`src/rtl/imem_loader.sv`:
```
// imem_loader: receives a length-prefixed byte stream, writes it into instruction memory and holds
// the core in reset until the load completes. Define IMEM_LOADER_CHECKSUM_EN to require a trailing XOR checksum byte.
module imem_loader #(
    parameter int unsigned IMEM_DEPTH = 4096
) (
    input  logic        clk,
    input  logic        rst,
    input  logic        start,
    input  logic        rx_valid,
    input  logic [7:0]  rx_data,
    output logic        rx_ready,
    output logic        imem_we,
    output logic [15:0] imem_addr,
    output logic [15:0] imem_wdata,
    output logic        core_rst,
    output logic        done,
    output logic        err
);

    typedef enum logic [3:0] {
        IDLE    = 4'd0,
        LEN_HI  = 4'd1,
        LEN_LO  = 4'd2,
        DATA_HI = 4'd3,
        DATA_LO = 4'd4,
        WRITE   = 4'd5,
        CHK     = 4'd6,
        DONE    = 4'd7,
        ERROR   = 4'd8
    } state_t;

    state_t      state_r;
    state_t      state_next_s;
    logic [15:0] len_r;
    logic [15:0] addr_r;
    logic [7:0]  hi_r;
    logic [15:0] imem_addr_r;
    logic [15:0] imem_wdata_r;
    logic        rx_ready_r;
    logic        imem_we_r;
    logic        core_rst_r;
    logic        done_r;
    logic        err_r;
    logic        accept_s;
    logic        len_bad_s;
    logic        last_word_s;
`ifdef IMEM_LOADER_CHECKSUM_EN
    logic [7:0]  chk_r;
`endif

    assign accept_s    = rx_valid & rx_ready_r;
    assign len_bad_s   = ({len_r[15:8], rx_data} == 16'd0) ||
                         (32'({len_r[15:8], rx_data}) > IMEM_DEPTH);
    assign last_word_s = ((addr_r + 16'd1) == len_r);

    assign rx_ready   = rx_ready_r;
    assign imem_we    = imem_we_r;
    assign imem_addr  = imem_addr_r;
    assign imem_wdata = imem_wdata_r;
    assign core_rst   = core_rst_r;
    assign done       = done_r;
    assign err        = err_r;

    // Next-state decode; start is honoured only from IDLE or DONE.
    always_comb begin
        state_next_s = state_r;
        case (state_r)
            IDLE, DONE: begin
                if (start) state_next_s = LEN_HI;
                else       state_next_s = state_r;
            end
            LEN_HI: begin
                if (accept_s) state_next_s = LEN_LO;
                else          state_next_s = LEN_HI;
            end
            LEN_LO: begin
                if (accept_s) state_next_s = len_bad_s ? ERROR : DATA_HI;
                else          state_next_s = LEN_LO;
            end
            DATA_HI: begin
                if (accept_s) state_next_s = DATA_LO;
                else          state_next_s = DATA_HI;
            end
            DATA_LO: begin
                if (accept_s) state_next_s = WRITE;
                else          state_next_s = DATA_LO;
            end
            WRITE: begin
`ifdef IMEM_LOADER_CHECKSUM_EN
                if (last_word_s) state_next_s = CHK;
`else
                if (last_word_s) state_next_s = DONE;
`endif
                else             state_next_s = DATA_HI;
            end
            CHK: begin
`ifdef IMEM_LOADER_CHECKSUM_EN
                if (accept_s) state_next_s = (rx_data == chk_r) ? DONE : ERROR;
                else          state_next_s = CHK;
`else
                state_next_s = ERROR;
`endif
            end
            ERROR:   state_next_s = ERROR;
            default: state_next_s = IDLE;
        endcase
    end

    // State, registered outputs (decoded from the next state) and load datapath.
    always_ff @(posedge clk) begin
        if (rst) begin
            state_r      <= IDLE;
            len_r        <= 16'd0;
            addr_r       <= 16'd0;
            hi_r         <= 8'd0;
            imem_addr_r  <= 16'd0;
            imem_wdata_r <= 16'd0;
            rx_ready_r   <= 1'b0;
            imem_we_r    <= 1'b0;
            core_rst_r   <= 1'b1;
            done_r       <= 1'b0;
            err_r        <= 1'b0;
`ifdef IMEM_LOADER_CHECKSUM_EN
            chk_r        <= 8'd0;
`endif
        end else begin
            state_r    <= state_next_s;
            rx_ready_r <= (state_next_s inside {LEN_HI, LEN_LO, DATA_HI, DATA_LO, CHK});
            imem_we_r  <= (state_next_s == WRITE);
            core_rst_r <= (state_next_s != DONE);
            done_r     <= (state_next_s == DONE);
            err_r      <= (state_next_s == ERROR);
            case (state_r)
                IDLE, DONE: begin
                    if (start) begin
                        addr_r <= 16'd0;
`ifdef IMEM_LOADER_CHECKSUM_EN
                        chk_r  <= 8'd0;
`endif
                    end
                end
                LEN_HI:  if (accept_s) len_r[15:8] <= rx_data;
                LEN_LO:  if (accept_s) len_r[7:0] <= rx_data;
                DATA_HI: begin
                    if (accept_s) begin
                        hi_r  <= rx_data;
`ifdef IMEM_LOADER_CHECKSUM_EN
                        chk_r <= chk_r ^ rx_data;
`endif
                    end
                end
                // The write port is loaded here so it holds its value outside WRITE.
                DATA_LO: begin
                    if (accept_s) begin
                        imem_addr_r  <= addr_r;
                        imem_wdata_r <= {hi_r, rx_data};
`ifdef IMEM_LOADER_CHECKSUM_EN
                        chk_r        <= chk_r ^ rx_data;
`endif
                    end
                end
                WRITE:   addr_r <= addr_r + 16'd1;
                default: ;
            endcase
        end
    end

endmodule

```
`config.mk`:
```
export PLATFORM = ihp-sg13g2
export DESIGN_NAME = imem_loader
export DESIGN_NICKNAME = d
export VERILOG_FILES = /design/src/rtl/imem_loader.sv
export SDC_FILE = /design/constraint.sdc
export NUM_CORES = 1
export LEC_CHECK = 0
export ABC_AREA = 1
export BUFFER_PORTS_ARGS = -buffer_cell sg13g2_buf_2
export CORE_MARGIN = 25
export CORE_UTILIZATION = 55
export DETAILED_ROUTE_END_ITERATION = 8
export PLACE_DENSITY = 0.78
export SYNTH_ARGS = -nofsm -noshare
export SYNTH_HDL_FRONTEND = slang
export SYNTH_SLANG_ARGS = --single-unit
export TNS_END_PERCENT = 20
```
`constraint.sdc`:
```
create_clock -name clk -period 4.2 [get_ports clk]
set_clock_uncertainty 0.15 [all_clocks]
set_input_delay 0.63 -clock clk [delete_from_list [all_inputs] [get_ports clk]]
set_output_delay 0.63 -clock clk [all_outputs]
set_load 0.05 [all_outputs]
```
# Word-level counts from Yosys, hierarchy flattened
# Index checks and enable logic that the tools add are counted.
dict set report op_classes {
  n_mux 10
  reduce_logical 12
  add_sub_neg 1
  magnitude_cmp 1
  n_eq_ne 19
  bitwise_logic 1
}
# operator n
set ops {}
lappend ops {{$eq 4x3->1 const B} 8}
lappend ops {{$pmux 16 s2} 1}
lappend ops {{$pmux 4 s7} 1}
lappend ops {{$add 16x1->16 const B} 1}
lappend ops {{$eq 16x16->1} 1}
lappend ops {{$eq 4x2->1 const B} 4}
lappend ops {{$gt 16x13->1 const B} 1}
lappend ops {{$logic_not 16->1} 1}
lappend ops {{$mux 16} 1}
lappend ops {{$mux 4} 3}
lappend ops {{$reduce_and 2->1} 5}
lappend ops {{$eq 4x1->1 const B} 2}
lappend ops {{$eq 4x4->1 const B} 2}
lappend ops {{$mux 3} 2}
lappend ops {{$reduce_bool 5->1} 1}
lappend ops {{$logic_not 4->1} 1}
lappend ops {{$ne 4x3->1 const B} 1}
lappend ops {{$reduce_or 2->1} 2}
lappend ops {{$mux 2} 1}
lappend ops {{$ne 2x2->1 const B} 1}
lappend ops {{$reduce_bool 2->1} 1}
lappend ops {{$and 1x1->1} 1}
lappend ops {{$logic_or 1x1->1} 1}
lappend ops {{$mux 1} 1}
dict set report totals {
  out_inout_bits 37
  in_bits 12
  wordCells 56
  register_bits 81
}

# Logic depth before layout (Yosys ltp)
# Gate-level depths: netlist of the first run.
dict set report logic_depth {
  word_depth 7
  mapped_depth 22
  mapped_depth_nobuf 21
}

# Least setup slack after synthesis of the first run
# Ideal clock, no wire load.
dict set report synth_path {
  path_kind {register to register}
  from {register addr_r[0]}
  to {register core_rst_r, in the netlist core_rst}
  setup_ns 0.116
  arrival_ns 1.674
  period_less_slack_ns 1.940
  required_time_ns 3.934
  path_stages_with_launch 17
  setup_slack_ns 2.260
  path_buffers 1
  cell_sequence {dfrbpq_1 -> buf_8 -> nand3_1 -> nor3_2 -> nand4_1 -> nor3_2 -> nand3_1 -> nor3_2 -> nand3_1 -> nand2_1 -> nand2_1 -> nand2_1 -> nand3_1 -> nand2_2 -> nand2_2 -> nor2b_2 -> inv_2}
}
dict set report synth_between {
  elab_chain_cells 5
}
# element line
set synth_rtl {}
lappend synth_rtl {{start, declared} 35} ;# logic [15:0] addr_r;
lappend synth_rtl {{start signal, assigned} 162} ;# WRITE: addr_r <= addr_r + 16'd1;
lappend synth_rtl {{$add 16x1->16} 54} ;# assign last_word_s = ((addr_r + 16'd1) == len_r);
lappend synth_rtl {{$eq 16x16->1} 54}
lappend synth_rtl {{$mux 3} 92} ;# if (last_word_s) state_next_s = DONE;
lappend synth_rtl {{$pmux 4 s7} 67} ;# case (state_r)
lappend synth_rtl {{$ne 4x3->1} 130} ;# core_rst_r <= (state_next_s != DONE);
lappend synth_rtl {{end signal, assigned} 130}
lappend synth_rtl {{end, declared} 41} ;# logic core_rst_r;
# No other way between the ends.
# A chain may end at the register's enable or synchronous reset.

# Final worst setup path of the first run
dict set report layout_path {
  from {register addr_r[0]}
  to {register rx_ready_r, in the netlist rx_ready}
}
dict set report layout_between {
  elab_chain_cells 6
  word_cells_on_any_way 10
  cone_classes {1 x add/sub; 6 x eq/ne; 2 x mux; 1 x reduce/logical}
}
# element line
set layout_rtl {}
lappend layout_rtl {{$add 16x1->16 *} 54}
lappend layout_rtl {{$eq 16x16->1 *} 54}
lappend layout_rtl {{$mux 3 *} 92}
lappend layout_rtl {{$pmux 4 s7 *} 67}
lappend layout_rtl {{$eq 4x1->1 (tied with other cells)} 128} ;# rx_ready_r <= (state_next_s inside {LEN_HI, LEN_LO, DATA_HI, DATA_LO, CHK});
lappend layout_rtl {{$reduce_bool 5->1 *} 128}
lappend layout_rtl {{end signal, assigned} 128}
lappend layout_rtl {{end, declared} 39} ;# logic rx_ready_r;
# Every way passes the cells marked *; elsewhere a longest branch is shown, timed or not.

==> qor.yml, run 1 <==
yosys_warnings: 1
num_io_pins: 49
ff2ff_path_depth: 14
path_clk_slew_ps: 30
slew_headroom_pct: 78.5
drt-total-wl_um: 12600
metal3WireLength_um: 5220
antenna_found_initial: 0
p_leak_uw: 0.276
grt_pass1_wl_um: 20500
numCtsBuffers: 17
setup_viol_count_final: 0
drt-initial-drc-count: 321
gr-usage-all-layers_pct: 6.77
maxCapViolations: 0
end_kind: "flip-flop"
clockBufferDepth: 2
wl_metal2_um: 7000
die_h_um: 164
num_vias: 3300
cts.sinks: 80
utilization_pct: 69.1
syn_inst: 460
tap_cells: 0
grt_max_degree: 17
critical_path_class: "flip-flop to flip-flop"
fillers: 633
hpwl_um: 10200
firstDrtPassIters: 5
yosys.area.top_type: "dfrbpq_1"
max_freq_ghz: 0.411
rsz0062_at_grt: "false"
synth_commonest_cells: "dfrbpq_1, a21oi_1, nand2_1"
rows: 29
ant_nets: 0
critPathMaxFanout: 8
grt.overflow.total: 0
yosys.area.top_type_share_pct: 55.2
crit_end: "rx_ready$_SDFF_PP0_"
regArea_um2: 3920
synth.most_common_cell: "dfrbpq_1"
holdCritPathClass: "flip-flop to flip-flop"
yosys_register_bits: 80
multi_input_area_um2: 2670
synth_seq_area_share_pct: 55.2
ys_types: 21
grt_pass1_vias: 3349
critPathRequiredTime_ps: 4250
die_area_um2: 26800
syn_avg_cell_area_um2: 15.4
start_util_pct: 57.4
cts_tree: "built"
synth_top_flop_cell: "dfrbpq_1"
area_growth_pct: 20.3
postCtsSetupBuffers: 0
clkLatencyLatePin_ps: 330
cts_root_buffer: "buf_4"
hold_path_startpoint: "imem_wdata[10]$_SDFFE_PP0P_"
report.final.slew_viol_count: 0
r2r-end: "rx_ready$_SDFF_PP0_"
worst_pin_slew_ps: 540
die_w_um: 164
fin_crit_sh_pct: 58.0
via_per_inst: 5.39
core_area_um2: 12400
synth_area_leaders: "dfrbpq_1, a21oi_1, o21ai_1"
wl_metal4_um: 400
cts_max_level: 4
final_hold_viol_count: 0
gp_congestion: 0.503
status: "finished with violations"
post_cts_resized: 0
peakVddDrop_mv: 1.78
p_per_area_nw_per_um2: 183
final.setup.tns_ps: 0
finish.net_count: 626
drc: 0
antenna_cells: 0
startpoint_type: "flip-flop"
fanout_violations: 1
cts_hold_buf: 0
drive_gt1_share_pct: 11.9
cp-startpoint: "addr_r[0]$_SDFFE_PP0P_"
arrival_ps: 2490
rr_startpoint: "addr_r[0]$_SDFFE_PP0P_"
syn_area_um2: 7100
violations: "fanout limit"
avgRoutedWirePerCell_um: 20.6
layout_min_cycle_time_ps: 2440
io_buffer_count: 48
r2r_setup_slack_ps: 1760
-- cell type report --
| cell class | count | area share [%] |
|---|---|---|
| sequential | 80 | 45.9 |
| tie | 80 | 6.80 |
| multi-input combinational | 296 | 31.2 |
| timing repair buffer | 77 | 7.56 |
| clock buffer | 17 | 4.59 |
| inverter | 62 | 3.97 |
-- how the worst min path moves through the flow --
| stage | depth (start not counted) | slack [ps] | to |
|---|---|---|---|
| final | 2 | 140 | imem_wdata[10]$_SDFFE_PP0P_ |
| after global routing | 2 | 160 | imem_wdata[14]$_SDFFE_PP0P_ |
| after CTS | 2 | 140 | imem_wdata[10]$_SDFFE_PP0P_ |
| after detailed placement | 2 | 130 | imem_wdata[10]$_SDFFE_PP0P_ |
| after global placement | 2 | 120 | imem_addr[14]$_SDFFE_PP0P_ |
| after floorplan | 2 | 130 | len_r[0]$_SDFFE_PP0P_ |
-- through the flow --
stage	cells	area [um2]	hold WS (ps)	power [uW]	setup WS (ps)
floorplan	539	7670	125	1080	2260
finish	612	8540	136	1560	1760
global route	612	8540	157	1610	1500
global placement	595	8150	124	1100	1940
CTS	612	8540	138	1570	1800
detailed placement	595	8150	128	1100	1830
-- cells by family after synthesis --
logic type | count (synthesis) | share of synthesized area (%)
simple gates | 148 | 17.5
compound gates | 133 | 17.0
buf+inv | 83 | 7.16
flops | 80 | 55.2
xor+xnor | 15 | 3.07
other cells | 1 | 0.102
-- layout by cell type, fill, tap and decap left out, drive strengths merged, types with 9 or more instances in the layout --
| cell type | count |
|---|---|
| nand2 | 68 |
| nor2 | 18 |
| nor3 | 11 |
| o21ai | 59 |
| buf | 94 |
| a21oi | 74 |
| tiehi | 80 |
| inv | 62 |
| nand2b | 9 |
| nand3 | 26 |
| dfrbpq | 80 |
| xnor2 | 14 |
-- flip-flops by register name, indices dropped and copies added (netlist names) --
register,cells
rx_ready,1
imem_wdata,16
len_r,16
hi_r,8
core_rst,1
done,1
addr_r,16
state_r,4
imem_we,1
imem_addr,16
-- report_power, final --
part	switching (uW)	internal [uW]	total, uW
Clock	184	286	471
Combinational	39.1	14.3	53.5
Sequential	2.65	1040	1040
Total	226	1340	1560
-- critical path, stage by stage (launching register included) --
cell,delay [ps]
dfrbpq_1,280
nand3_1,220
nor3_2,160
nand4_1,250
nor3_2,200
nand3_1,200
nor3_2,160
nand3_1,130
nand2_1,80
nand2_1,50
nand2_1,40
nand3_1,180
nand3_1,90
nand2_1,70
nor2b_1,60
-- routing by layer --
layer / up-vias / GRT usage [%] / part of all wire [%]
Metal1: 1811 / - / -
Metal5: - / 0 / 0
Metal3: 69 / 10.3 / 41
Metal4: 0 / 0 / 3.2
Metal2: 1420 / 17.6 / 55
No activity file was read; power rests on OpenSTA's default activity.
==> run 2: changes to the inputs <==
Settings changed: ABC_AREA 1 to 0, CORE_UTILIZATION 55 to 53, PLACE_DENSITY 0.78 to 0.77.
Clock period 4.2 ns to 2.2 ns, I/O delays scaled along.
==> qor.yml, run 2 <==
worst_hold_path.endpoint: "imem_wdata[6]$_SDFFE_PP0P_"  # was imem_wdata[10]$_SDFFE_PP0P_
synth_top_flop_cell: "dfrbpq_1"  # unchanged
syn_inst: 510  # was 460
fin_crit_sh_pct: 85.5  # was 58.0%
fanout_violations: 1  # unchanged
final.setup.tns_ps: 0  # unchanged
critPathMaxFanout: 7  # was 8
die_w_um: 175  # was 164 um
placed_cell_area_um2: 9000  # was 8150 um2
r2r-end: "done$_SDFF_PP0_"  # was rx_ready$_SDFF_PP0_
hold_path_startpoint: "rx_data[6]"  # was imem_wdata[10]$_SDFFE_PP0P_
synth_seq_area_share_pct: 47.5  # was 55.2%
yosys.area.top_type_share_pct: 47.5  # was 55.2%
num_vias: 3732  # was 3300
status: "finished with violations"  # unchanged
clkLatencyLatePin_ps: 340  # was 330 ps
yosys.area.top_type: "dfrbpq_1"  # unchanged
whs_path_depth: 3  # was 2
r2r_setup_slack_ps: 320  # was 1760 ps
peakVddDrop_mv: 4.58  # was 1.78 mV
cts_tree: "built"  # unchanged
cpLargestDelayFamily: "simple AND/OR/NAND/NOR gates"  # unchanged
timing.critical_path.buf_inv: 0  # unchanged
syn_avg_cell_area_um2: 16.2  # was 15.4 um2
final_hold_viol_count: 0  # unchanged
startpoint_type: "flip-flop"  # unchanged
numCtsBuffers: 17  # unchanged
drt-initial-drc-count: 189  # was 321
drc: 0  # unchanged
gr-usage-all-layers_pct: 6.73  # was 6.77%
start_util_pct: 55.1  # was 57.4%
cts_root_buffer: "buf_4"  # unchanged
rsz0062_at_grt: "false"  # unchanged
p_leak_uw: 0.385  # was 0.276 uW
cts.sinks: 80  # unchanged
setup_viol_count_final: 0  # unchanged
die_area_um2: 30500  # was 26800 um2
postCtsSetupBuffers: 0  # unchanged
area_growth_pct: 13.9  # was 20.3%
dp_cells: 630  # was 595
core_area_um2: 15000  # was 12400 um2
syn_area_um2: 8250  # was 7100 um2
gp_congestion: 0.510  # was 0.503
holdCritPathClass: "input pin to flip-flop"  # was flip-flop to flip-flop
critical_path_class: "flip-flop to flip-flop"  # unchanged
fillers: 808  # was 633
layout_common_cells: "nand2_1, dfrbpq_1, tiehi"  # was dfrbpq_1, tiehi, a21oi_1
cp_slowest_cell: "nand4_1"  # was dfrbpq_1
slew_headroom_pct: 82.6  # was 78.5%
ys_types: 34  # was 21
cts_max_level: 4  # unchanged
grt_pass1_vias: 3804  # was 3349
regArea_um2: 3920  # unchanged
max_freq_ghz: 0.532  # was 0.411 GHz
drive_gt1_share_pct: 11.9  # about the same
hpwl_um: 11700  # was 10200 um
whs_ps: 65.3  # was 136 ps
via_per_inst: 5.77  # was 5.39
multi_input_area_um2: 3670  # was 2670 um2
io_buffer_count: 48  # unchanged
path_cells: "nand4_1 > nor3_1 > mux2_1 > or2_1 > nor4_1 > a21o_1"  # was nand3_1 > nor3_2 > nand4_1 > nor3_2 > nand3_1 > nor3_2 > nand3_1 > nand2_1 > nand2_1 > nand2_1 > nand3_1 > nand3_1 > nand2_1 > nor2b_1
cpPeakStageDelay_ps: 360  # was 280 ps
synth_commonest_cells: "dfrbpq_1, nand2_1, a21oi_1"  # was dfrbpq_1, a21oi_1, nand2_1
violations: "fanout limit"  # unchanged
synth_area_leaders: "dfrbpq_1, a21oi_1, nand2_1"  # was dfrbpq_1, a21oi_1, o21ai_1
antenna_found_initial: 0  # unchanged
antenna_cells: 0  # unchanged
yosys_warnings: 1  # unchanged
num_io_pins: 49  # unchanged
arrival_ps: 1950  # was 2490 ps
critPathRequiredTime_ps: 2270  # was 4250 ps
firstDrtPassIters: 4  # was 5
grt_pass1_wl_um: 24000  # was 20500 um
rr_startpoint: "addr_r[3]$_SDFFE_PP0P_"  # was addr_r[0]$_SDFFE_PP0P_
worst_pin_slew_ps: 436  # was 540 ps
clockBufferDepth: 2  # unchanged
ant_nets: 0  # unchanged
post_cts_resized: 0  # unchanged
layout_min_cycle_time_ps: 1880  # was 2440 ps
drt-total-wl_um: 14800  # was 12600 um
grt.overflow.total: 0  # unchanged
p_per_area_nw_per_um2: 320  # was 183 nW/um2
yosys_register_bits: 80  # unchanged
end_kind: "flip-flop"  # unchanged
maxCapViolations: 0  # unchanged
layout.cells.non_filler: 647  # was 612
tap_cells: 0  # unchanged
rows: 32  # was 29
path_clk_slew_ps: 30  # about the same
finish.net_count: 661  # was 626
die_h_um: 175  # was 164 um
cts_hold_buf: 0  # unchanged
report.final.slew_viol_count: 0  # unchanged
ff2ff_path_depth: 6  # was 14
fin_area_um2: 9390  # was 8540 um2
grt_max_degree: 17  # unchanged
avgRoutedWirePerCell_um: 22.9  # was 20.6 um
## run 2: cell types whose count changed after synthesis, sizes merged, moves of 7 or more
cell	change
nand2b	+7
buf	+27
a21o	+10
o21ai	-40
a21oi	-9
and2	+7
mux2	+19
nor2	+14
nor2b	+13
nand3b	+10
nand2	+12
nand3	-15
inv	-47
## run 2: cell families (layout without fill, tap and decap cells)
family                 Yosys count  after routing  share of synthesized area (%)
other                            1             80                         0.0880
flip-flops                      80             80                           47.5
multiplexers                    19             19                           4.18
AND/OR/NAND/NOR                222            222                           24.3
AO/OA/AOI/OAI                  104            104                           12.3
buffers and inverters           63            121                           7.85
XOR/XNOR                        21             21                           3.70
## run 2: power breakdown
group	internal [uW]	total [uW]	switching (uW)
clock network	548	914	366
logic	34.3	111	76.2
registers	1970	1980	8.04
total	2560	3010	450
## run 2: per-stage QoR
step                power, uW  setup WS [ps]  utilization [%]
finish                   3010            320             62.7
floorplan                2070            667                -
global route             3100            188             62.7
CTS                      3030            353             62.7
detailed placement       2110            365             60.1
global placement         2110            387             60.1
## run 2: tightest hold or removal path, stage by stage
cell     delay (ps)
buf_2            90
nand2_1          40
a21oi_1          50
## run 2: worst max-delay path by stage
stage                                 startpoint                  end  cells after the start
final                     addr_r[3]$_SDFFE_PP0P_      done$_SDFF_PP0_                      6
after global routing      addr_r[3]$_SDFFE_PP0P_  rx_ready$_SDFF_PP0_                      6
after CTS                 addr_r[3]$_SDFFE_PP0P_      done$_SDFF_PP0_                      6
after detailed placement  addr_r[3]$_SDFFE_PP0P_      done$_SDFF_PP0_                      6
after global placement    addr_r[6]$_SDFFE_PP0P_      done$_SDFF_PP0_                      6
after floorplan           addr_r[6]$_SDFFE_PP0P_      done$_SDFF_PP0_                      9
## run 2: metal layers
layer / routed length, um / track usage [%]
Metal4: 540 / 0
Metal3: 6500 / 10.3
Metal2: 7790 / 17.4
Metal5: 0 / 0
## run 2: layout make-up
class                           count  area share [%]
Clock buffer                       17            4.17
Timing Repair Buffer               89            7.98
Tie cell                           80            6.18
Multi-Input combinational cell    366            39.1
Inverter                           15           0.869
Sequential cell                    80            41.7
==> run 3: changes to the inputs <==
Settings changed: CORE_ASPECT_RATIO set to 1.25.
==> qor.yml, run 3 (synthesized netlist as in run 2, its figures left out) <==
numCtsBuffers: 17  # unchanged
peakVddDrop_mv: 4.66  # was 4.58 mV
dp_cells: 628  # was 630
firstDrtPassIters: 4  # unchanged
maxCapViolations: 0  # unchanged
report.final.slew_viol_count: 0  # unchanged
cts_max_level: 4  # unchanged
io_buffer_count: 48  # unchanged
final.setup.tns_ps: 0  # unchanged
fin_crit_sh_pct: 88.4  # was 85.5%
grt_pass1_vias: 3770  # was 3804
layout_min_cycle_time_ps: 1940  # was 1880 ps
critPathMaxFanout: 6  # was 7
clockBufferDepth: 2  # unchanged
core_area_um2: 15100  # was 15000 um2
status: "finished with violations"  # unchanged
via_per_inst: 5.88  # was 5.77
utilization_pct: 62.3  # was 62.7%
worst_pin_slew_ps: 448  # was 436 ps
end_kind: "flip-flop"  # unchanged
timing.critical_path.buf_inv: 1  # was 0
cpPeakStageDelay_ps: 390  # was 360 ps
drc: 0  # unchanged
layout_common_cells: "nand2_1, dfrbpq_1, tiehi"  # unchanged
gr-usage-all-layers_pct: 6.99  # was 6.73%
antenna_cells: 0  # unchanged
arrival_ps: 2010  # was 1950 ps
p_per_area_nw_per_um2: 320  # about the same
critPathRequiredTime_ps: 2270  # about the same
cts_tree: "built"  # unchanged
tap_cells: 0  # unchanged
layout.cells.non_filler: 646  # was 647
area_growth_pct: 14.0  # was 13.9%
cpLargestDelayFamily: "simple AND/OR/NAND/NOR gates"  # unchanged
path_cells: "nand4_1 > buf_1 > nor3_2 > and4_1 > xnor2_1 > nor4_2 > a21o_1"  # was nand4_1 > nor3_1 > mux2_1 > or2_1 > nor4_1 > a21o_1
clkLatencyLatePin_ps: 340  # about the same
num_vias: 3800  # was 3732
rows: 36  # was 32
gp_congestion: 0.510  # about the same
p_leak_uw: 0.395  # was 0.385 uW
cts.sinks: 80  # unchanged
holdCritPathClass: "input pin to flip-flop"  # unchanged
drive_gt1_share_pct: 12.1  # was 11.9%
grt.overflow.total: 0  # unchanged
antenna_found_initial: 0  # unchanged
violations: "fanout limit"  # unchanged
die_w_um: 162  # was 175 um
path_clk_slew_ps: 30  # about the same
ant_nets: 0  # unchanged
start_util_pct: 54.7  # was 55.1%
fanout_violations: 1  # unchanged
grt_pass1_wl_um: 24500  # was 24000 um
finish.net_count: 660  # was 661
max_freq_ghz: 0.514  # was 0.532 GHz
cts_root_buffer: "buf_4"  # unchanged
rsz0062_at_grt: "false"  # unchanged
slew_headroom_pct: 82.1  # was 82.6%
die_area_um2: 30600  # was 30500 um2
hpwl_um: 11900  # was 11700 um
avgRoutedWirePerCell_um: 23.6  # was 22.9 um
die_h_um: 189  # was 175 um
startpoint_type: "flip-flop"  # unchanged
critical_path_class: "flip-flop to flip-flop"  # unchanged
drt-total-wl_um: 15200  # was 14800 um
cp_slowest_cell: "nand4_1"  # unchanged
num_io_pins: 49  # unchanged
final_hold_viol_count: 0  # unchanged
grt_max_degree: 17  # unchanged
drt-initial-drc-count: 247  # was 189
setup_viol_count_final: 0  # unchanged
## run 3: tightest hold or removal path, delay by kind of cell
family	cells	cell delay, ps
AOI/OAI and AO/OA	1	50
and+or+nand+nor	1	40
buffers and inverters	1	90
## run 3: area by class of cell
cell class	count	area, um2
Timing Repair Buffer	88	758
Fill cell	802	5680
Sequential cell	80	3920
Multi-Input combinational cell	366	3670
Inverter	15	81.6
Clock buffer	17	392
Tie cell	80	581
## run 3: where the power goes
group          internal, uW  switching [uW]
Clock                   548             373
Combinational          34.8            75.0
Sequential             1970            8.14
## run 3: path summary, 6_finish.rpt
check | startpoint | to | slack (ps) | cells past startpoint
worst max register to register | addr_r[6]$_SDFFE_PP0P_ | done$_SDFF_PP0_ | 260 | 7
worst min-delay path | rx_data[7] | len_r[7]$_SDFFE_PP0P_ | 60 | 3
worst min register to register | imem_addr[10]$_SDFFE_PP0P_ | imem_addr[10]$_SDFFE_PP0P_ | 140 | 2
worst max-delay path | addr_r[6]$_SDFFE_PP0P_ | done$_SDFF_PP0_ | 260 | 7
## run 3: per-stage QoR
| step | hold WS (ps) | setup slack [ps] | total power (uW) | area (um2) |
|---|---|---|---|---|
| final | 63.7 | 256 | 3010 | 9400 |
| after global routing | 49.8 | 135 | 3100 | 9400 |
| after CTS | 4.14 | 274 | 3030 | 9390 |
| after detailed placement | 139 | 291 | 2110 | 9000 |
| after global placement | 135 | 396 | 2110 | 9000 |
| after floorplan | 123 | 667 | 2070 | 8820 |
## run 3: routing by layer
| layer | up-vias | global-route usage [%] | wire length, um |
|---|---|---|---|
| Metal2 | 1713 | 18.8 | 8430 |
| Metal1 | 1988 | - | - |
| Metal3 | 95 | 10.0 | 6310 |
| Metal4 | 4 | 0.0879 | 508 |
| Metal5 | - | 0 | 6 |
## run 3: timing repair
item                                   in CTS  in global routing
hold buffers                                0                  1
endpoints found under the hold margin       0                  2
gates resized for setup                     0                  0
setup buffers                               0                  0
